Note: the PDK is modified. The flow below ran on IHP SG13G2 with a modified .lib file, in which the cells' delays, pin capacitances and power were randomly rescaled. The results are therefore not those of the original IHP SG13G2. The other PDK files (.lef, .gds, wire RC) are unchanged.

[config.mk]
export PLATFORM = ihp-sg13g2
export DESIGN_NAME = pwm_capture
export DESIGN_NICKNAME = d
export VERILOG_FILES = /design/src/rtl/pwm_pkg.sv /design/src/rtl/pwm_sync_edge.sv /design/src/rtl/pwm_capture.sv
export SDC_FILE = /design/constraint.sdc
export NUM_CORES = 1
export LEC_CHECK = 0
export ABC_AREA = 1
export BUFFER_PORTS_ARGS = -buffer_cell sg13g2_buf_2
export CAP_MARGIN = 20
export CELL_PAD_IN_SITES_DETAIL_PLACEMENT = 0
export CELL_PAD_IN_SITES_GLOBAL_PLACEMENT = 1
export CORE_MARGIN = 25
export CORE_UTILIZATION = 48
export CTS_CLUSTER_DIAMETER = 60
export DETAILED_ROUTE_END_ITERATION = 8
export LIB_FILES = /design/modified/sg13g2_stdcell_typ_1p20V_25C.lib
export PLACE_DENSITY = 0.91
export SLEW_MARGIN = 25
export SYNTH_ARGS = -nofsm -noshare
export SYNTH_HDL_FRONTEND = slang
export SYNTH_HIERARCHICAL = 1
export SYNTH_SLANG_ARGS = --single-unit
[constraint.sdc]
create_clock -name clk -period 2.2 [get_ports clk]
set_input_delay 0.33 -clock clk [delete_from_list [all_inputs] [get_ports clk]]
set_output_delay 0.33 -clock clk [all_outputs]
set_load 0.02 [all_outputs]
[src/rtl/pwm_pkg.sv]
// Shared PWM definitions: capture FSM state encoding and the counter width
// common to the PWM generator and the capture stage.
package pwm_pkg;

    localparam int PWM_CNT_W = 16;

    typedef enum logic [2:0] {
        IDLE  = 3'd0,
        ARM   = 3'd1,
        HIGH  = 3'd2,
        LOW   = 3'd3,
        STALL = 3'd4
    } cap_state_e;

endpackage

[src/rtl/pwm_sync_edge.sv]
// Synchronises the asynchronous PWM input and produces registered rise/fall pulses.
// Optional debounce filter compiled in with PWM_CAPTURE_FILTER_EN.
module pwm_sync_edge #(
    parameter int SYNC_STAGES = 2
`ifdef PWM_CAPTURE_FILTER_EN
    , parameter int FILTER_LEN = 3
`endif
) (
    input  logic clk,
    input  logic rst_n,
    input  logic pwm_i,
    output logic rise_o,
    output logic fall_o,
    output logic level_o
);

    logic [SYNC_STAGES-1:0] sync_q;
    logic                   sync_s;
    logic                   clean_s;
    logic                   s_d_q;
    logic                   rise_q;
    logic                   fall_q;

    // Synchroniser chain on the raw input
    always_ff @(posedge clk or negedge rst_n) begin
        if (!rst_n) begin
            sync_q <= {SYNC_STAGES{1'b0}};
        end else begin
            sync_q <= {sync_q[SYNC_STAGES-2:0], pwm_i};
        end
    end

    assign sync_s = sync_q[SYNC_STAGES-1];

`ifdef PWM_CAPTURE_FILTER_EN
    localparam int RUN_W = $clog2(FILTER_LEN + 1);

    logic             filt_q;
    logic             filt_d;
    logic [RUN_W-1:0] run_q;
    logic [RUN_W-1:0] run_d;

    // Filtered level flips only after FILTER_LEN consecutive differing samples
    always_comb begin
        filt_d = filt_q;
        run_d  = {RUN_W{1'b0}};
        if (sync_s != filt_q) begin
            if (run_q == RUN_W'(FILTER_LEN - 1)) begin
                filt_d = sync_s;
                run_d  = {RUN_W{1'b0}};
            end else begin
                run_d = run_q + RUN_W'(1);
            end
        end else begin
            run_d = {RUN_W{1'b0}};
        end
    end

    // Filter state registers
    always_ff @(posedge clk or negedge rst_n) begin
        if (!rst_n) begin
            filt_q <= 1'b0;
            run_q  <= {RUN_W{1'b0}};
        end else begin
            filt_q <= filt_d;
            run_q  <= run_d;
        end
    end

    assign clean_s = filt_q;
`else
    assign clean_s = sync_s;
`endif

    // Delayed level and registered edge pulses; level is aligned with the pulses
    always_ff @(posedge clk or negedge rst_n) begin
        if (!rst_n) begin
            s_d_q  <= 1'b0;
            rise_q <= 1'b0;
            fall_q <= 1'b0;
        end else begin
            s_d_q  <= clean_s;
            rise_q <= clean_s & ~s_d_q;
            fall_q <= ~clean_s & s_d_q;
        end
    end

    assign rise_o  = rise_q;
    assign fall_o  = fall_q;
    assign level_o = s_d_q;

endmodule

[src/rtl/pwm_capture.sv]
// Measures high time and period of each completed PWM cycle and flags a stalled input.
// Optional input debounce filter is enabled with PWM_CAPTURE_FILTER_EN.
module pwm_capture
    import pwm_pkg::*;
#(
    parameter int CNT_W       = PWM_CNT_W,
    parameter int SYNC_STAGES = 2,
    parameter int TIMEOUT     = 65535
`ifdef PWM_CAPTURE_FILTER_EN
    , parameter int FILTER_LEN = 3
`endif
) (
    input  logic             clk,
    input  logic             rst_n,
    input  logic             en,
    input  logic             pwm_in,
    output logic [CNT_W-1:0] high_cnt,
    output logic [CNT_W-1:0] period_cnt,
    output logic             valid,
    output logic             stalled,
    output logic             level
);

    localparam logic [CNT_W-1:0] TIMEOUT_C = CNT_W'(TIMEOUT);

    logic       rise_s;
    logic       fall_s;
    logic       lvl_s;

    cap_state_e       state_q,  state_d;
    logic [CNT_W-1:0] cnt_q,    cnt_d;
    logic [CNT_W-1:0] hreg_q,   hreg_d;
    logic [CNT_W-1:0] high_q,   high_d;
    logic [CNT_W-1:0] period_q, period_d;
    logic             valid_q,  valid_d;
    logic             stalled_q, stalled_d;
    logic             level_q,  level_d;

    pwm_sync_edge #(
        .SYNC_STAGES (SYNC_STAGES)
`ifdef PWM_CAPTURE_FILTER_EN
        , .FILTER_LEN (FILTER_LEN)
`endif
    ) u_sync_edge (
        .clk     (clk),
        .rst_n   (rst_n),
        .pwm_i   (pwm_in),
        .rise_o  (rise_s),
        .fall_o  (fall_s),
        .level_o (lvl_s)
    );

    // Next-state, counter and measurement-output logic
    always_comb begin
        state_d   = state_q;
        hreg_d    = hreg_q;
        high_d    = high_q;
        period_d  = period_q;
        valid_d   = 1'b0;
        stalled_d = stalled_q;
        level_d   = level_q;
        if (rise_s) begin
            cnt_d = CNT_W'(1);
        end else if (cnt_q == TIMEOUT_C) begin
            cnt_d = cnt_q;
        end else begin
            cnt_d = cnt_q + CNT_W'(1);
        end

        if (!en) begin
            state_d   = IDLE;
            cnt_d     = {CNT_W{1'b0}};
            stalled_d = 1'b0;
            level_d   = 1'b0;
        end else begin
            case (state_q)
                IDLE: begin
                    state_d = ARM;
                    cnt_d   = {CNT_W{1'b0}};
                end
                ARM: begin
                    if (rise_s) begin
                        state_d = HIGH;
                    end else begin
                        state_d = ARM;
                    end
                end
                HIGH: begin
                    if (fall_s) begin
                        hreg_d  = cnt_q;
                        state_d = LOW;
                    end else if (cnt_q == TIMEOUT_C) begin
                        state_d   = STALL;
                        stalled_d = 1'b1;
                        level_d   = lvl_s;
                    end else begin
                        state_d = HIGH;
                    end
                end
                LOW: begin
                    if (rise_s) begin
                        state_d  = HIGH;
                        period_d = cnt_q;
                        high_d   = hreg_q;
                        valid_d  = 1'b1;
                    end else if (cnt_q == TIMEOUT_C) begin
                        state_d   = STALL;
                        stalled_d = 1'b1;
                        level_d   = lvl_s;
                    end else begin
                        state_d = LOW;
                    end
                end
                STALL: begin
                    // The cycle that ends a stall is incomplete, so it is not reported
                    if (rise_s) begin
                        state_d   = HIGH;
                        stalled_d = 1'b0;
                        level_d   = 1'b0;
                    end else begin
                        level_d = lvl_s;
                    end
                end
                default: begin
                    state_d = IDLE;
                end
            endcase
        end
    end

    // State, counter and output registers
    always_ff @(posedge clk or negedge rst_n) begin
        if (!rst_n) begin
            state_q   <= IDLE;
            cnt_q     <= {CNT_W{1'b0}};
            hreg_q    <= {CNT_W{1'b0}};
            high_q    <= {CNT_W{1'b0}};
            period_q  <= {CNT_W{1'b0}};
            valid_q   <= 1'b0;
            stalled_q <= 1'b0;
            level_q   <= 1'b0;
        end else begin
            state_q   <= state_d;
            cnt_q     <= cnt_d;
            hreg_q    <= hreg_d;
            high_q    <= high_d;
            period_q  <= period_d;
            valid_q   <= valid_d;
            stalled_q <= stalled_d;
            level_q   <= level_d;
        end
    end

    assign high_cnt   = high_q;
    assign period_cnt = period_q;
    assign valid      = valid_q;
    assign stalled    = stalled_q;
    assign level      = level_q;

endmodule

[ihp-sg13g2_excerpts/config.mk]
# Some lines of ihp-sg13g2/config.mk
# A value set with ?= is a default, which the design's own settings replace.
export DONT_USE_CELLS += \
sg13g2_lgcp_1 \
sg13g2_sighold \
sg13g2_slgcp_1 \
sg13g2_dfrbp_2
export CORE_MARGIN ?= 17.5
export PLACE_DENSITY ?= 0.65
export MIN_ROUTING_LAYER    ?= Metal2
export MAX_ROUTING_LAYER    ?= Metal5
[ihp-sg13g2_excerpts/tech.lef]
# Some lines of ihp-sg13g2/lef/sg13g2_tech.lef
LAYER Metal2
  TYPE ROUTING ;
  DIRECTION VERTICAL ;
  PITCH 0.48 ;
  WIDTH 0.20 ;
END Metal2
LAYER Metal3
  TYPE ROUTING ;
  DIRECTION HORIZONTAL ;
  PITCH 0.42 ;
  WIDTH 0.20 ;
END Metal3
LAYER Metal4
  TYPE ROUTING ;
  DIRECTION VERTICAL ;
  PITCH 0.48 ;
  WIDTH 0.20 ;
END Metal4
LAYER Metal5
  TYPE ROUTING ;
  DIRECTION HORIZONTAL ;
  PITCH 0.42 ;
  WIDTH 0.20 ;
END Metal5
# Some lines of ihp-sg13g2/lef/sg13g2_stdcell.lef
SITE CoreSite
  CLASS CORE ;
  SIZE 0.48 BY 3.78 ;
END CoreSite
[ihp-sg13g2_excerpts/setRC.tcl]
# Some lines of ihp-sg13g2/setRC.tcl
# Resistance in kohm and capacitance in pF, per um of wire. Final timing uses extracted values instead.
set_layer_rc -layer Metal2 -resistance 2.53519E-03 -capacitance 1.69121E-04
set_layer_rc -layer Metal3 -resistance 1.54329E-03 -capacitance 1.82832E-04
set_layer_rc -layer Metal4 -resistance 6.31424E-04 -capacitance 1.66454E-04
set_layer_rc -layer Metal5 -resistance 6.84051E-04 -capacitance 8.57431E-05
set_wire_rc -signal -resistance 2.07259E-03 -capacitance 1.73072E-04
set_wire_rc -clock -resistance 2.48603E-03 -capacitance 1.44812E-04
[ihp-sg13g2_excerpts/modified/cells.lib]
/* modified .lib: these are not the original PDK's values */
/* Excerpt of the modified library that the flow read. It holds, for a selection of cell families,
   the type with the most instances after synthesis of run 1. Some cells of the worst setup path
   after synthesis of run 1 are included. Delay tables are given for some arcs of that path, cut to
   the rows and columns near its slews and loads. Further tables are examples, with their first few
   index points only. Everything else is left out. */
/* /design/modified/sg13g2_stdcell_typ_1p20V_25C.lib (modified) */
library (sg13g2_stdcell_typ_1p20V_25C) {
  delay_model : table_lookup;
  capacitive_load_unit (1,pf);
  leakage_power_unit : "1pW";
  time_unit : "1ns";
  voltage_unit : "1V";
  nom_voltage : 1.2;
  power_lut_template (POWER_7x7ds1) {
    variable_1 : input_transition_time;
    variable_2 : total_output_net_capacitance;
  }
  lu_table_template (TIMING_DELAY_7x7ds1) {
    variable_1 : input_net_transition;
    variable_2 : total_output_net_capacitance;
  }
  power_lut_template (passive_POWER_7x1ds1) {
    variable_1 : input_transition_time;
  }
  cell (sg13g2_a21oi_1) {
    area : 9.072;
    cell_leakage_power : 140.807;
    pin (Y) {
      direction : "output";
      function : "!((A1*A2)+B1)";
      max_capacitance : 0.3;
      timing () {
        related_pin : "A1";
        timing_sense : negative_unate;
        timing_type : combinational;
        cell_rise (TIMING_DELAY_7x7ds1) {
          index_1 ("0.0186, 0.0966");
          index_2 ("0.001, 0.0234, 0.039");
          values ( \
            "0.0239242, 0.0911385, 0.137055", \
            "0.0370504, 0.107693, 0.153826" \
          );
        }
      }
    }
    pin (A1) {
      direction : "input";
      capacitance : 0.00430991;
    }
    pin (A2) {
      direction : "input";
      capacitance : 0.00436077;
    }
    pin (B1) {
      direction : "input";
      capacitance : 0.00411595;
    }
  }
  cell (sg13g2_and3_1) {
    area : 12.7008;
    cell_leakage_power : 309.457;
    pin (X) {
      direction : "output";
      function : "(A*B*C)";
      max_capacitance : 0.3;
      timing () {
        related_pin : "A";
        timing_sense : positive_unate;
        timing_type : combinational;
        cell_rise (TIMING_DELAY_7x7ds1) {
          index_1 ("0.0186, 0.0966, 0.174");
          index_2 ("0.001, 0.0234");
          values ( \
            "0.0467482, 0.0860642", \
            "0.063284, 0.102865", \
            "0.0753215, 0.115701" \
          );
        }
      }
    }
    pin (A) {
      direction : "input";
      capacitance : 0.00372751;
    }
    pin (B) {
      direction : "input";
      capacitance : 0.00369618;
    }
    pin (C) {
      direction : "input";
      capacitance : 0.00370805;
    }
  }
  cell (sg13g2_buf_1) {
    area : 7.2576;
    cell_leakage_power : 231.666;
    pin (X) {
      direction : "output";
      function : "A";
      max_capacitance : 0.3;
      timing () {
        related_pin : "A";
        timing_sense : positive_unate;
        timing_type : combinational;
        cell_rise (TIMING_DELAY_7x7ds1) {
          index_1 ("0.0186, 0.0966");
          index_2 ("0.001, 0.0234, 0.039");
          values ( \
            "0.0372757, 0.0864863, 0.119168", \
            "0.0622307, 0.111921, 0.144656" \
          );
        }
      }
    }
    pin (A) {
      direction : "input";
      capacitance : 0.00303294;
    }
  }
  cell (sg13g2_dfrbpq_1) {
    area : 48.9888;
    cell_leakage_power : 1209.92;
    pin (Q) {
      direction : "output";
      function : "IQ";
      max_capacitance : 0.3;
      timing () {
        related_pin : "CLK";
        timing_sense : non_unate;
        timing_type : rising_edge;
        cell_rise (TIMING_DELAY_7x7ds1) {
          index_1 ("0.0186, 0.0966");
          index_2 ("0.001, 0.0234, 0.039");
          values ( \
            "0.117234, 0.166167, 0.198654", \
            "0.145412, 0.194776, 0.227351" \
          );
        }
      }
    }
    pin (CLK) {
      direction : "input";
      capacitance : 0.00299125;
      internal_power () {
        rise_power (passive_POWER_7x1ds1) {
          index_1 ("0.0186, 0.0966");
          values ( \
            "0.00916884, 0.00884821" \
          );
        }
      }
    }
    pin (D) {
      direction : "input";
      capacitance : 0.00153319;
    }
    pin (RESET_B) {
      direction : "input";
      capacitance : 0.00549359;
    }
    ff (IQ,IQN) {
      clear : "RESET_B'";
      clocked_on : "CLK";
      next_state : "D";
    }
  }
  cell (sg13g2_inv_1) {
    area : 5.4432;
    cell_leakage_power : 122.226;
    pin (Y) {
      direction : "output";
      function : "!(A)";
      max_capacitance : 0.3;
      timing () {
        related_pin : "A";
        timing_sense : negative_unate;
        timing_type : combinational;
        cell_fall (TIMING_DELAY_7x7ds1) {
          index_1 ("0.0186, 0.0966, 0.174");
          index_2 ("0.001, 0.0234, 0.039, 0.0648, 0.108");
          values ( \
            "0.0169012, 0.061326, 0.0906168, 0.138997, 0.220012", \
            "0.0337316, 0.100172, 0.13216, 0.181611, 0.262655", \
            "0.0428458, 0.129111, 0.166746, 0.220879, 0.304278" \
          );
        }
      }
    }
    pin (A) {
      direction : "input";
      capacitance : 0.00361299;
    }
  }
  cell (sg13g2_mux2_1) {
    area : 18.144;
    cell_leakage_power : 288.217;
    pin (X) {
      direction : "output";
      function : "(!S*A0)+(S*A1)";
      max_capacitance : 0.3;
      timing () {
        related_pin : "A0";
        timing_sense : positive_unate;
        timing_type : combinational;
        cell_rise (TIMING_DELAY_7x7ds1) {
          index_1 ("0.0186, 0.0966, 0.174");
          index_2 ("0.001, 0.0234, 0.039");
          values ( \
            "0.0443246, 0.0839456, 0.10885", \
            "0.0642493, 0.104057, 0.129016", \
            "0.0778078, 0.118117, 0.143155" \
          );
        }
      }
    }
    pin (A0) {
      direction : "input";
      capacitance : 0.00372594;
    }
    pin (A1) {
      direction : "input";
      capacitance : 0.00386538;
    }
    pin (S) {
      direction : "input";
      capacitance : 0.00676742;
    }
  }
  cell (sg13g2_nand2_1) {
    area : 7.2576;
    cell_leakage_power : 183.615;
    pin (Y) {
      direction : "output";
      function : "!(A*B)";
      max_capacitance : 0.3;
      internal_power () {
        related_pin : "B";
        rise_power (POWER_7x7ds1) {
          index_1 ("0.0186, 0.0966, 0.174");
          index_2 ("0.001, 0.0234");
          values ( \
            "0.00201406, 0.00216639", \
            "0.00185655, 0.00202584", \
            "0.00197667, 0.00196217" \
          );
        }
      }
    }
    pin (A) {
      direction : "input";
      capacitance : 0.0043289;
    }
    pin (B) {
      direction : "input";
      capacitance : 0.00446718;
    }
  }
  cell (sg13g2_nand2b_1) {
    area : 9.072;
    pin (Y) {
      direction : "output";
      function : "!(!A_N*B)";
      max_capacitance : 0.3;
      timing () {
        related_pin : "A_N";
        timing_sense : positive_unate;
        timing_type : combinational;
        cell_rise (TIMING_DELAY_7x7ds1) {
          index_1 ("0.0186, 0.0966, 0.174");
          index_2 ("0.001, 0.0234, 0.039");
          values ( \
            "0.0296912, 0.0670109, 0.0918179", \
            "0.0487014, 0.0863464, 0.11126", \
            "0.0606907, 0.0986801, 0.123554" \
          );
        }
      }
    }
    pin (A_N) {
      direction : "input";
      capacitance : 0.00336327;
    }
    pin (B) {
      direction : "input";
      capacitance : 0.00453806;
    }
  }
  cell (sg13g2_nor2_1) {
    area : 7.2576;
    cell_leakage_power : 130.19;
    pin (Y) {
      direction : "output";
      function : "!(A+B)";
      max_capacitance : 0.3;
      timing () {
        related_pin : "A";
        timing_sense : negative_unate;
        timing_type : combinational;
        cell_rise (TIMING_DELAY_7x7ds1) {
          index_1 ("0.0186, 0.0966, 0.174, 0.3294");
          index_2 ("0.001, 0.0234");
          values ( \
            "0.0264272, 0.108938", \
            "0.0413347, 0.128545", \
            "0.0494348, 0.145653", \
            "0.059349, 0.175747" \
          );
        }
      }
    }
    pin (A) {
      direction : "input";
      capacitance : 0.00377044;
    }
    pin (B) {
      direction : "input";
      capacitance : 0.00361963;
    }
  }
  cell (sg13g2_nor3_2) {
    area : 16.3296;
    pin (Y) {
      direction : "output";
      function : "!(A+B+C)";
      max_capacitance : 0.6;
      timing () {
        related_pin : "B";
        timing_sense : negative_unate;
        timing_type : combinational;
        cell_rise (TIMING_DELAY_7x7ds1) {
          index_1 ("0.0186, 0.0966");
          index_2 ("0.001, 0.0468");
          values ( \
            "0.0407594, 0.169719", \
            "0.0562235, 0.188047" \
          );
        }
      }
    }
    pin (A) {
      direction : "input";
      capacitance : 0.00714202;
    }
    pin (B) {
      direction : "input";
      capacitance : 0.00713223;
    }
    pin (C) {
      direction : "input";
      capacitance : 0.00690909;
    }
  }
  cell (sg13g2_o21ai_1) {
    area : 9.072;
    cell_leakage_power : 168.431;
    pin (Y) {
      direction : "output";
      function : "!((A1+A2)*B1)";
      max_capacitance : 0.3;
      timing () {
        related_pin : "A1";
        timing_sense : negative_unate;
        timing_type : combinational;
        cell_rise (TIMING_DELAY_7x7ds1) {
          index_1 ("0.0186, 0.0966, 0.174");
          index_2 ("0.001, 0.0234");
          values ( \
            "0.0501311, 0.16772", \
            "0.0715112, 0.192024", \
            "0.085413, 0.212824" \
          );
        }
      }
      internal_power () {
        related_pin : "B1";
        rise_power (POWER_7x7ds1) {
          index_1 ("0.0186, 0.0966, 0.174");
          index_2 ("0.001, 0.0234, 0.039");
          values ( \
            "0.0012946, 0.00168719, 0.00168136", \
            "0.00117737, 0.00150676, 0.00153655", \
            "0.00129071, 0.00139619, 0.00150042" \
          );
        }
      }
    }
    pin (A1) {
      direction : "input";
      capacitance : 0.00387728;
    }
    pin (A2) {
      direction : "input";
      capacitance : 0.00384169;
    }
    pin (B1) {
      direction : "input";
      capacitance : 0.00369107;
    }
  }
  cell (sg13g2_xnor2_1) {
    area : 14.5152;
    cell_leakage_power : 264.883;
    pin (Y) {
      direction : "output";
      function : "!(A^B)";
      max_capacitance : 0.3;
      timing () {
        related_pin : "A";
        timing_sense : non_unate;
        timing_type : combinational;
        cell_rise (TIMING_DELAY_7x7ds1) {
          index_1 ("0.0186, 0.0966, 0.174");
          index_2 ("0.001, 0.0234, 0.039");
          values ( \
            "0.0337256, 0.115577, 0.171335", \
            "0.0508014, 0.135521, 0.191505", \
            "0.0614093, 0.152748, 0.209215" \
          );
        }
      }
    }
    pin (A) {
      direction : "input";
      capacitance : 0.00657749;
    }
    pin (B) {
      direction : "input";
      capacitance : 0.00595332;
    }
  }
}
# results with the modified .lib
# Word level (Yosys, flattened, before mapping)
# Index checks and enable logic that the tools add are counted.
# classes
n_addsub,1
eq_ne,10
mux,27
bitwise,4
reduce_logical,5
# op_table
operator,n
16-bit 2-to-1 mux,4
3-bit 2-to-1 mux,6
"16-bit by 1-bit adder with 16-bit output, second input constant",1
"16-bit == test, second input constant",1
3-bit one-hot mux with 5 select lines,1
1-bit 2-to-1 mux,13
3-bit AND reduction,3
"3-bit by 2-bit == test with 1-bit output, second input constant",2
"3-bit inequality test, second input constant",2
1-bit one-hot mux with 3 select lines,2
"4-bit by 1-bit inequality test with 1-bit output, second input constant",1
"4-bit by 2-bit inequality test with 1-bit output, second input constant",1
4-bit AND reduction,1
"3-bit by 1-bit == test with 1-bit output, second input constant",1
"3-bit == test, second input constant",1
3-bit logical NOT,1
"3-bit by 2-bit inequality test with 1-bit output, second input constant",1
1-bit AND,2
2-bit 2-to-1 mux,1
1-bit NOT,2
# word_totals
register_bits,75
output_inout_bits,35
word_cells,59

# Longest topological paths before layout
# Gate-level depths: netlist of run 1.
# depth
ltp_word,5
depth_mapped,10

# Modules after synthesis
# The synthesis of run 1 kept the hierarchy.
# modules_own_cells
module,n_inst,cells_per_inst,area_each_um2,seq_area_each_um2
pwm_capture,1,307,5394.2,3429.2
pwm_sync_edge,1,9,281.2,244.9

# Least setup slack after synthesis of run 1
# OpenSTA, ideal clock, no wires.
# synth_timing
path_type,in2reg
start,input en
end,register cnt_q[0]
setup_ns,0.085
arrival_ns,0.757
required_ns,2.115
setup_slack_ns,1.357
cell_stages,5
n_path_buf,0
path_cell_list,inv_1 -> nor3_2 -> inv_1 -> nor2_1 -> nand2b_1
# synth_between
elab_chain_len,1
# synth_lines
element,line,text
"start, declared",pwm_capture.sv:15,"input logic en,"
4-bit by 2-bit inequality test with 1-bit output (no source line) or 16-bit 2-to-1 mux (tied branches),n/a,
"end signal, assigned",pwm_capture.sv:135,cnt_q <= {CNT_W{1'b0}};
"end signal, assigned",pwm_capture.sv:144,cnt_q <= cnt_d;
"end, declared",pwm_capture.sv:31,"logic [CNT_W-1:0] cnt_q, cnt_d;"
# Several ways; a longest one is shown, not always the timed one.
# A chain may end at the register's enable or synchronous reset.

# Worst setup path after layout of run 1
# layout_timing
start,register cnt_q[0]
end,register cnt_q[8]
# layout_between
elab_chain_len,5
# layout_lines
element,line,text
16-bit by 1-bit adder with 16-bit output,pwm_capture.sv:67,cnt_d = cnt_q + CNT_W'(1);
16-bit 2-to-1 mux,pwm_capture.sv:64,end else if (cnt_q == TIMEOUT_C) begin
16-bit 2-to-1 mux,pwm_capture.sv:62,if (rise_s) begin
16-bit 2-to-1 mux,pwm_capture.sv:76,case (state_q)
16-bit 2-to-1 mux,pwm_capture.sv:70,if (!en) begin
# Several ways; a longest one is shown, not always the timed one. The select of a mux whose other input is x is not followed.

# Use of the excerpt's cells after synthesis of run 1
# synth_cell_usage
lib_cell,n,total_area_um2
dfrbpq_1,75,3674.2
nand2_1,49,355.6
inv_1,42,228.6
o21ai_1,34,308.4
a21oi_1,31,281.2
nor2_1,30,217.7
buf_1,9,65.3
mux2_1,5,90.7
xnor2_1,3,43.5
nor3_2,2,32.7
nand2b_1,2,18.1
and3_1,1,12.7
types not in the excerpt (15),33,346.6
all cells,316,5675.4

# Worst setup path after synthesis of run 1, arc by arc
# OpenSTA, ideal clock, no wires.
# synth_launch
path_type,in2reg
input_arrival_ns,0.3300
# synth_arcs
lib_cell,arc,edges,input_slew_ns,fanout,load_pF,cell_delay_ns
inv_1,A to Y,rise to fall,0.0000,3,0.0147,0.0368
nor3_2,B to Y,fall to rise,0.0396,7,0.0264,0.1170
inv_1,A to Y,rise to fall,0.1254,10,0.0390,0.1451
nor2_1,A to Y,fall to rise,0.1171,3,0.0111,0.0840
nand2b_1,A_N to Y,rise to rise,0.0762,1,0.0015,0.0446
# synth_capture
arrival_ns,0.7575
required_ns,2.1147
setup_slack_ns,1.3572

# results with the modified .lib
==> out/qor.csv, run 1 <==
metric,value,unit
cap_violations,0,
tightest_slew,0.210,ns
ctsResizeCount,0,
core_region_area,0.0114,sq mm
clock_sinks,75,
drt-wirelength-per-cell,22.4,microns
outcome,"complete, but fails checks",
slowest_stage,nand3_1,
skew,0.00479,ns
syn_nets,320,
synthCells,316,
antenna_cells,0,
wl,8820,microns
gp_congestion,0.487,
place_area,0.00613,sq mm
cts.htree.levels,4,
nFillCells,614,
layout_setup_ws,1.13,ns
cp.arrival,1.25,ns
cts_hold_buf,0,
dp_slack,1.11,ns
cp-start-kind,flip-flop,
hold_class,input port to flip-flop,
grt_pass1_vias,2345,
period_share,48.7,%
yosysWarnings,4,
numCtsBuffers,17,
nWellTaps,0,
cts.path.max_buffers,2,
hold_slack,0.123,ns
avgSynthCellArea,18.0,sq um
fp.dieW,159,microns
period_needed,1.07,ns
criticalPathCategory,flip-flop to flip-flop,
drv_fanout,1,
drive_above_1_share,17.0,%
ant_nets,0,
finalPower,2.92,mW
placementRows,28,
gr-total-overflow,0,
cts_setup_buffers,0,
clock-root-buffer,buf_4,
setup_viol,0,
die_area,0.0252,sq mm
num_vias,2249,
dpl.hpwl,6770,microns
synth_cell_types,27,
crit_path_frequent_cell,nand3_1,
pwr_density_cell,444,mW/mm^2
io_buffers,38,
path_cells,nand2_2 > nor2b_2 > nand3_1 > nor3_2 > nand3_1 > buf_1 > and2_1 > a21oi_1,
critPathMaxStageDelay,0.20,ns
drtIter0Drc,105,
start_util,49.7,%
grt_max_degree,17,
clk_pin_slew_worst_paths,0.02,ns
placed_cells,371,
rsz0062_at_grt,no,
pin_count,39,
hold_viol,0,
track_usage,5.11,%
synth-seq-cells,75,
maxSlewHeadroom,91.6,%
grt_pass1_wl,14600,microns
max_freq,934,MHz
violations,max-fanout violations,
fin_nets,394,
cp.required,2.38,ns
seq_area_frac_synth,64.7,%
end_kind,flip-flop,
fin_util,57.4,%
ir_drop,4.10,mV
via_per_inst,5.72,
fin_cells,393,
area_growth,15.6,%
drc,0,
clk_latency,0.27,ns
tritoncts,built,
die_h,159,microns
grt_antenna_before_repair,0,
final_area,0.00656,sq mm
maxSlewViolCount,0,
first_pass_iters,4,
tns,0,ns
syn_area,0.00568,sq mm
leakage,605,nW
crit_fanout,8,
layout make-up:
class,instances,area [sq um],share of cell area (%)
Sequential cell,75,3670,56.0
Multi-Input combinational cell,185,1660,25.3
Timing Repair Buffer,66,548,8.35
Clock buffer,22,428,6.52
Inverter,45,250,3.82
synth_stat cells, drive strengths merged:
library cell | instances | area (sq um)
a21o | 4 | 50.8
nand4 | 1 | 10.9
and2 | 1 | 9.07
nand3 | 4 | 36.3
a21oi | 33 | 310
nor4 | 1 | 10.9
xnor2 | 3 | 43.5
and3 | 1 | 12.7
nor2b | 2 | 21.8
nor3 | 9 | 96.2
inv | 45 | 250
mux2 | 5 | 90.7
nand3b | 2 | 25.4
buf | 11 | 88.9
nand2b | 2 | 18.1
o21ai | 34 | 308
nand2 | 51 | 377
dfrbpq | 75 | 3670
nor2 | 32 | 240
logic make-up after synthesis:
kind of cell,synth area share (%)
flip-flops,64.7
AO/OA/AOI/OAI,11.8
multiplexers,1.60
XOR/XNOR,0.767
AND/OR/NAND/NOR,15.1
buffers and inverters,5.98
per-layer routing:
| metal | vias up | track usage [%] | wire [microns] | part of all wire (%) |
|---|---|---|---|---|
| Metal5 | - | 0 | 0 | 0 |
| Metal4 | 0 | 0 | 63 | 0.71 |
| Metal3 | 18 | 8.24 | 4070 | 46 |
| Metal2 | 994 | 12.7 | 4690 | 53 |
| Metal1 | 1237 | - | - | - |
layout by cell type, fill, tap and decap left out, types with 4 or more instances in the layout:
master,Yosys,routed
nand2_1,49,49
nor2_1,30,30
buf_8,0,16
nor3_1,7,7
inv_1,42,42
o21ai_1,34,34
mux2_1,5,5
a21oi_1,31,31
dfrbpq_1,75,75
buf_2,1,38
nand3_1,4,4
buf_1,9,33
a21o_1,4,4
critical path: cells and delay by family, from the launching register on:
family,cells,cell delay (ns)
buffers and inverters,1,0.17
AO/OA/AOI/OAI,1,0.03
flip-flops,1,0.18
AND/OR/NAND/NOR,6,0.59
flip-flops by register name, indices dropped and copies added, names as in the netlist:
signal,flops
cnt_q,16
hreg_q,16
u_sync_edge/sync_q,2
valid,1
u_sync_edge/fall_o,1
level,1
u_sync_edge/level_o,1
stalled,1
state_q,3
high_cnt,16
u_sync_edge/rise_o,1
period_cnt,16
report_power, final:
part           switching [mW]  internal (mW)
registers              0.0464           1.70
logic                   0.163         0.0797
clock network           0.386          0.543
final timing paths:
path | start | endpoint | slack [ns] | cells after the start
max | cnt_q[0]$_DFFE_PN0P_ | cnt_q[8]$_DFFE_PN0P_ | 1.13 | 8
min | pwm_in | u_sync_edge/sync_q[0]$_DFF_PN0_ | 0.12 | 1
max reg2reg | cnt_q[0]$_DFFE_PN0P_ | cnt_q[8]$_DFFE_PN0P_ | 1.13 | 8
min reg2reg | u_sync_edge/sync_q[0]$_DFF_PN0_ | u_sync_edge/sync_q[1]$_DFF_PN0_ | 0.15 | 0
max in group asynchronous | rst_n | valid$_DFF_PN0_ | 1.43 | 4
min in group asynchronous | rst_n | cnt_q[4]$_DFFE_PN0P_ | 0.19 | 1
Note: power is estimated with default switching activity, not from simulation.
==> run 2, diff against run 1 <==
--- a/config.mk
+++ b/config.mk
@@ -5,7 +5,7 @@
 export SDC_FILE = /design/constraint.sdc
 export NUM_CORES = 1
 export LEC_CHECK = 0
-export ABC_AREA = 1
+export ABC_AREA = 0
 export BUFFER_PORTS_ARGS = -buffer_cell sg13g2_buf_2
 export CAP_MARGIN = 20
 export CELL_PAD_IN_SITES_DETAIL_PLACEMENT = 0
@@ -15,7 +15,7 @@
 export CTS_CLUSTER_DIAMETER = 60
 export DETAILED_ROUTE_END_ITERATION = 8
 export LIB_FILES = /design/modified/sg13g2_stdcell_typ_1p20V_25C.lib
-export PLACE_DENSITY = 0.91
+export PLACE_DENSITY = 0.88
 export SLEW_MARGIN = 25
 export SYNTH_ARGS = -nofsm -noshare
 export SYNTH_HDL_FRONTEND = slang
==> constraint.sdc (replaced) <==
create_clock -name clk -period 1.1 [get_ports clk]
set_input_delay 0.165 -clock clk [delete_from_list [all_inputs] [get_ports clk]]
set_output_delay 0.165 -clock clk [all_outputs]
set_load 0.02 [all_outputs]
# results with the modified .lib
==> out/qor.csv, run 2 <==
metric,value,unit
mostFrequentLayoutCells,"dfrbpq_1, mux2_1, buf_2, buf_1, buf_8",
tritoncts,built,
criticalPathCategory,flip-flop to flip-flop,
yosysWarnings,4,
drive_above_1_share,22.3,%
maxSlewViolCount,0,
track_usage,5.00,%
synth.top_cell.area_share,64.5,%
drt-metal2-wl,4880,microns
hold_class,input port to flip-flop,
tightest_slew,0.257,ns
max_freq,1190,MHz
pwr_density_cell,765,mW/mm^2
maxSlewHeadroom,89.8,%
grt_antenna_before_repair,0,
drt-wirelength-per-cell,28.2,microns
leakage,610,nW
die_area,0.0253,sq mm
grt_pass1_vias,2112,
crit_fanout,8,
io_buffers,38,
placed_cells,295,
seq_area,0.00367,sq mm
ant_nets,0,
cts.path.max_buffers,2,
dpl.hpwl,6680,microns
cp-start-kind,flip-flop,
syn_area,0.00570,sq mm
ys.flop_type,dfrbpq_1,
clk_latency,0.27,ns
synth-seq-cells,75,
grt_pass1_wl,14200,microns
ctsResizeCount,0,
nFillCells,568,
outcome,"complete, but fails checks",
pin_count,39,
tns,0,ns
placementRows,28,
core_region_area,0.0115,sq mm
crit_start,state_q[0]$_DFFE_PN0P_,
end_kind,flip-flop,
r2r_setup_slack,0.26,ns
clock-root-buffer,buf_4,
ir_drop,8.65,mV
clock_sinks,75,
fin_util,58.0,%
period_needed,0.840,ns
synthCells,238,
synth.largest_area_cell,dfrbpq_1,
finalPower,5.09,mW
grt_max_degree,17,
drtIter0Drc,183,
clk_pin_slew_worst_paths,0.02,ns
metal4_length,175,microns
start_util,49.7,%
first_pass_iters,4,
cts_setup_buffers,0,
die_h,159,microns
period_share,76.4,%
r2r_cells,5,
violations,max-fanout violations,
num_vias,2002,
fp.dieW,159,microns
reg2reg_from,state_q[0]$_DFFE_PN0P_,
gp_congestion,0.474,
area_growth,16.7,%
cp.required,1.29,ns
fin_cells,318,
antenna_cells,0,
r2r-end,period_cnt[14]$_DFFE_PN0P_,
setup_viol,0,
synth_cell_types,29,
final_common_cell,dfrbpq_1,
seq_area_frac_synth,64.5,%
cts.htree.levels,4,
drc,0,
synth_most_common_cell,dfrbpq_1,
avgSynthCellArea,24.0,sq um
hold_slack,0.0525,ns
multi_input_area,0.00191,sq mm
syn_nets,242,
dr_wl_metal3,3900,microns
wl,8960,microns
via_per_inst,6.30,
skew,0.00407,ns
cp-endpoint,period_cnt[14]$_DFFE_PN0P_,
rsz0062_at_grt,no,
gr-total-overflow,0,
synth_common_cells,"dfrbpq_1, mux2_1, nor2_1",
cap_violations,0,
drv_fanout,1,
cp.arrival,1.03,ns
nWellTaps,0,
synth.area.top_cells,"dfrbpq_1, mux2_1, mux2_2",
fin_nets,319,
numCtsBuffers,17,
hold_viol,0,
run 2: cell count changes after synthesis, moves of 5 or more:
cell,before,now
and2_1,1,7
nor2_1,30,15
mux2_1,5,49
a21oi_1,31,11
buf_1,9,1
mux2_2,0,6
and4_1,0,5
o21ai_1,34,5
nand2_1,49,7
inv_1,42,10
run 2: repair_timing:
action	CTS	global route
setup endpoints to repair	0	0
hold endpoints to repair	1	0
hold buffers	1	0
run 2: worst min path at each step:
stage	startpoint	to	slack, ns	cells past startpoint
2_1_floorplan	u_sync_edge/sync_q[0]$_DFF_PN0_	u_sync_edge/sync_q[1]$_DFF_PN0_	0.14	0
3_3_place_gp	u_sync_edge/sync_q[0]$_DFF_PN0_	u_sync_edge/sync_q[1]$_DFF_PN0_	0.14	0
3_5_place_dp	u_sync_edge/sync_q[0]$_DFF_PN0_	u_sync_edge/sync_q[1]$_DFF_PN0_	0.14	0
4_1_cts	en	level$_DFFE_PN0P_	0.05	3
5_1_grt	en	level$_DFFE_PN0P_	0.04	3
6_report	en	level$_DFFE_PN0P_	0.05	3
run 2: critical path, cell delays in order, from the launching register on:
cell	delay, ns
dfrbpq_1	0.21
nand2_1	0.09
nor2_2	0.15
buf_8	0.10
buf_4	0.10
mux2_1	0.10
run 2: power breakdown:
group	internal (mW)	switching [mW]
Sequential	3.09	0.0234
Combinational	0.0400	0.0838
Clock	1.09	0.770
Total	4.22	0.877
run 2: routing by layer:
layer   share of wire [%]  global-route usage, %
Metal2                 54                   12.7
Metal3                 44                   7.76
Metal4                2.0                 0.0700
Metal5                  0                      0
run 2: cell type report:
type	instances	area share, %
Sequential cell	75	55.2
Inverter	10	0.818
Timing Repair Buffer	64	8.91
Clock buffer	22	6.43
Multi-Input combinational cell	147	28.6
run 2: cell families (layout without fill, tap and decap cells):
family	after synthesis	in the layout	share of synthesized area, %
compound gates	24	24	4.26
buf+inv	16	96	2.13
flops	75	75	64.5
mux	55	55	17.7
simple gates	68	68	11.5
run 2: stage by stage:
stage / area (sq um) / worst slack, ns
after global routing: 6660 / 0.190
after global placement: 6210 / 0.224
after CTS: 6660 / 0.259
after floorplan: 5700 / 0.357
final: 6660 / 0.260
after detailed placement: 6210 / 0.199
==> run 3, diff against run 2 <==
==> constraint.sdc (replaced) <==
create_clock -name clk -period 0.8 [get_ports clk]
set_input_delay 0.12 -clock clk [delete_from_list [all_inputs] [get_ports clk]]
set_output_delay 0.12 -clock clk [all_outputs]
set_load 0.02 [all_outputs]
# results with the modified .lib
==> out/qor.csv, run 3 (synthesized netlist as in run 2, its figures left out) <==
metric,value,unit
gp_congestion,0.479,
r2r_setup_slack,0.06,ns
grt_antenna_before_repair,0,
cts.htree.levels,4,
hold_slack,0.0161,ns
clock-root-buffer,buf_4,
tns,0,ns
hold_class,input port to flip-flop,
ant_nets,0,
die_area,0.0253,sq mm
num_vias,2072,
dp_slack,0.0612,ns
power_frac_clock,36.4,%
tightest_slew,0.179,ns
io_buffers,38,
pin_count,39,
max_freq,1360,MHz
placementRows,28,
critPathMaxStageDelay,0.17,ns
fin_util,60.0,%
grt_pass1_wl,14900,microns
rsz0062_at_grt,no,
critPathTopFamily,simple AND/OR/NAND/NOR gates,
track_usage,5.15,%
drive_above_1_share,23.7,%
fin_cells,334,
tritoncts,built,
placed_cells,309,
nWellTaps,0,
crit_fanout,5,
critPathBufInv,0,
pwr_density_cell,1020,mW/mm^2
switching_share,17.3,%
dpl.hpwl,6860,microns
path_cells,and4_1 > nand3_1 > nor4_1 > mux2_1,
drv_fanout,1,
drt-wirelength-per-cell,26.9,microns
period_share,92.2,%
end_kind,flip-flop,
cp.arrival,0.92,ns
mostFrequentLayoutCells,"dfrbpq_1, mux2_1, buf_2, buf_1, buf_8",
setup_viol,0,
p_int,5.81,mW
clk_pin_slew_worst_paths,0.02,ns
leakage,597,nW
layout_setup_ws,0.0627,ns
maxSlewViolCount,0,
cap_violations,0,
drc,0,
core_region_area,0.0115,sq mm
fin_nets,335,
gr-total-overflow,0,
skew,0.00179,ns
criticalPathCategory,flip-flop to flip-flop,
cp.required,0.99,ns
power_frac_seq,60.8,%
numCtsBuffers,17,
cts.path.max_buffers,2,
hold_viol,0,
final_common_cell,dfrbpq_1,
grt_pass1_vias,2280,
maxSlewHeadroom,92.9,%
cp-start-kind,flip-flop,
fp.dieW,159,microns
area_growth,20.9,%
period_needed,0.737,ns
die_h,159,microns
antenna_cells,0,
start_util,49.7,%
clk_latency,0.27,ns
outcome,"complete, but fails checks",
ir_drop,10.4,mV
wl,8990,microns
first_pass_iters,4,
slowest_stage,dfrbpq_1,
combPwrFrac,2.7,%
via_per_inst,6.20,
p_switching,1.22,mW
grt_max_degree,17,
drtIter0Drc,102,
violations,max-fanout violations,
clock_sinks,75,
## run 3: changes by cell type in the layout (fill, tap and decap cells not counted)
cell,change
nor4_1,-1
buf_1,+10
buf_8,+6
nor4_2,+1
nor2_1,-1
nor2_2,+1
buf_2,-1
dlygate4sd3_1,+1
dfrbpq_2,+1
dfrbpq_1,-1
## run 3: what timing repair did
item / in CTS / in global routing
resized for setup: 0 / 4
endpoints found under the hold margin: 2 / 0
setup buffers: 0 / 1
hold buffers: 2 / 0
endpoints found under the setup margin: 0 / 2
## run 3: area by class of cell
type	count	area [sq um]
clock buffer	22	428
fill	547	4590
inverter	10	54.4
multi-input combinational	147	1920
sequential	75	3680
timing repair buffer	80	815
## run 3: path summary, 6_finish.rpt
check,to,startpoint,cells after the start
setup / recovery,cnt_q[10]$_DFFE_PN0P_,cnt_q[0]$_DFFE_PN0P_,4
hold / removal,state_q[0]$_DFFE_PN0P_,en,3
setup reg to reg,cnt_q[10]$_DFFE_PN0P_,cnt_q[0]$_DFFE_PN0P_,4
hold reg to reg,u_sync_edge/sync_q[1]$_DFF_PN0_,u_sync_edge/sync_q[0]$_DFF_PN0_,0
max in group asynchronous,hreg_q[1]$_DFFE_PN0P_,rst_n,4
min in group asynchronous,period_cnt[8]$_DFFE_PN0P_,rst_n,2
## run 3: power by group through the flow
stage | Combinational [mW] | Sequential, mW | Clock, mW
global placement | 0.184 | 4.31 | 0
detailed placement | 0.188 | 4.31 | 0
floorplan | 0.0705 | 4.31 | 0
CTS | 0.194 | 4.27 | 2.60
finish | 0.192 | 4.28 | 2.56
global route | 0.214 | 4.28 | 2.77
## run 3: metrics by stage
stage	instance area [sq um]	power, mW
after floorplan	5700	4.38
after global placement	6410	4.49
after detailed placement	6410	4.49
after CTS	6870	7.07
after global routing	6890	7.26
final	6890	7.03
## run 3: worst register-to-register path, stage delays in order, from the launching register on
cell and delay (ns):
dfrbpq_1 0.17, and4_1 0.13, nand3_1 0.12, nor4_1 0.13, mux2_1 0.11
## run 3: layer usage
metal | wire (microns) | global-route usage (%) | vias up | part of all wire, %
Metal5 | 0 | 0 | - | 0
Metal1 | - | - | 1106 | -
Metal4 | 99 | 0 | 0 | 1.1
Metal2 | 4780 | 13.1 | 944 | 53
Metal3 | 4100 | 8.10 | 22 | 46
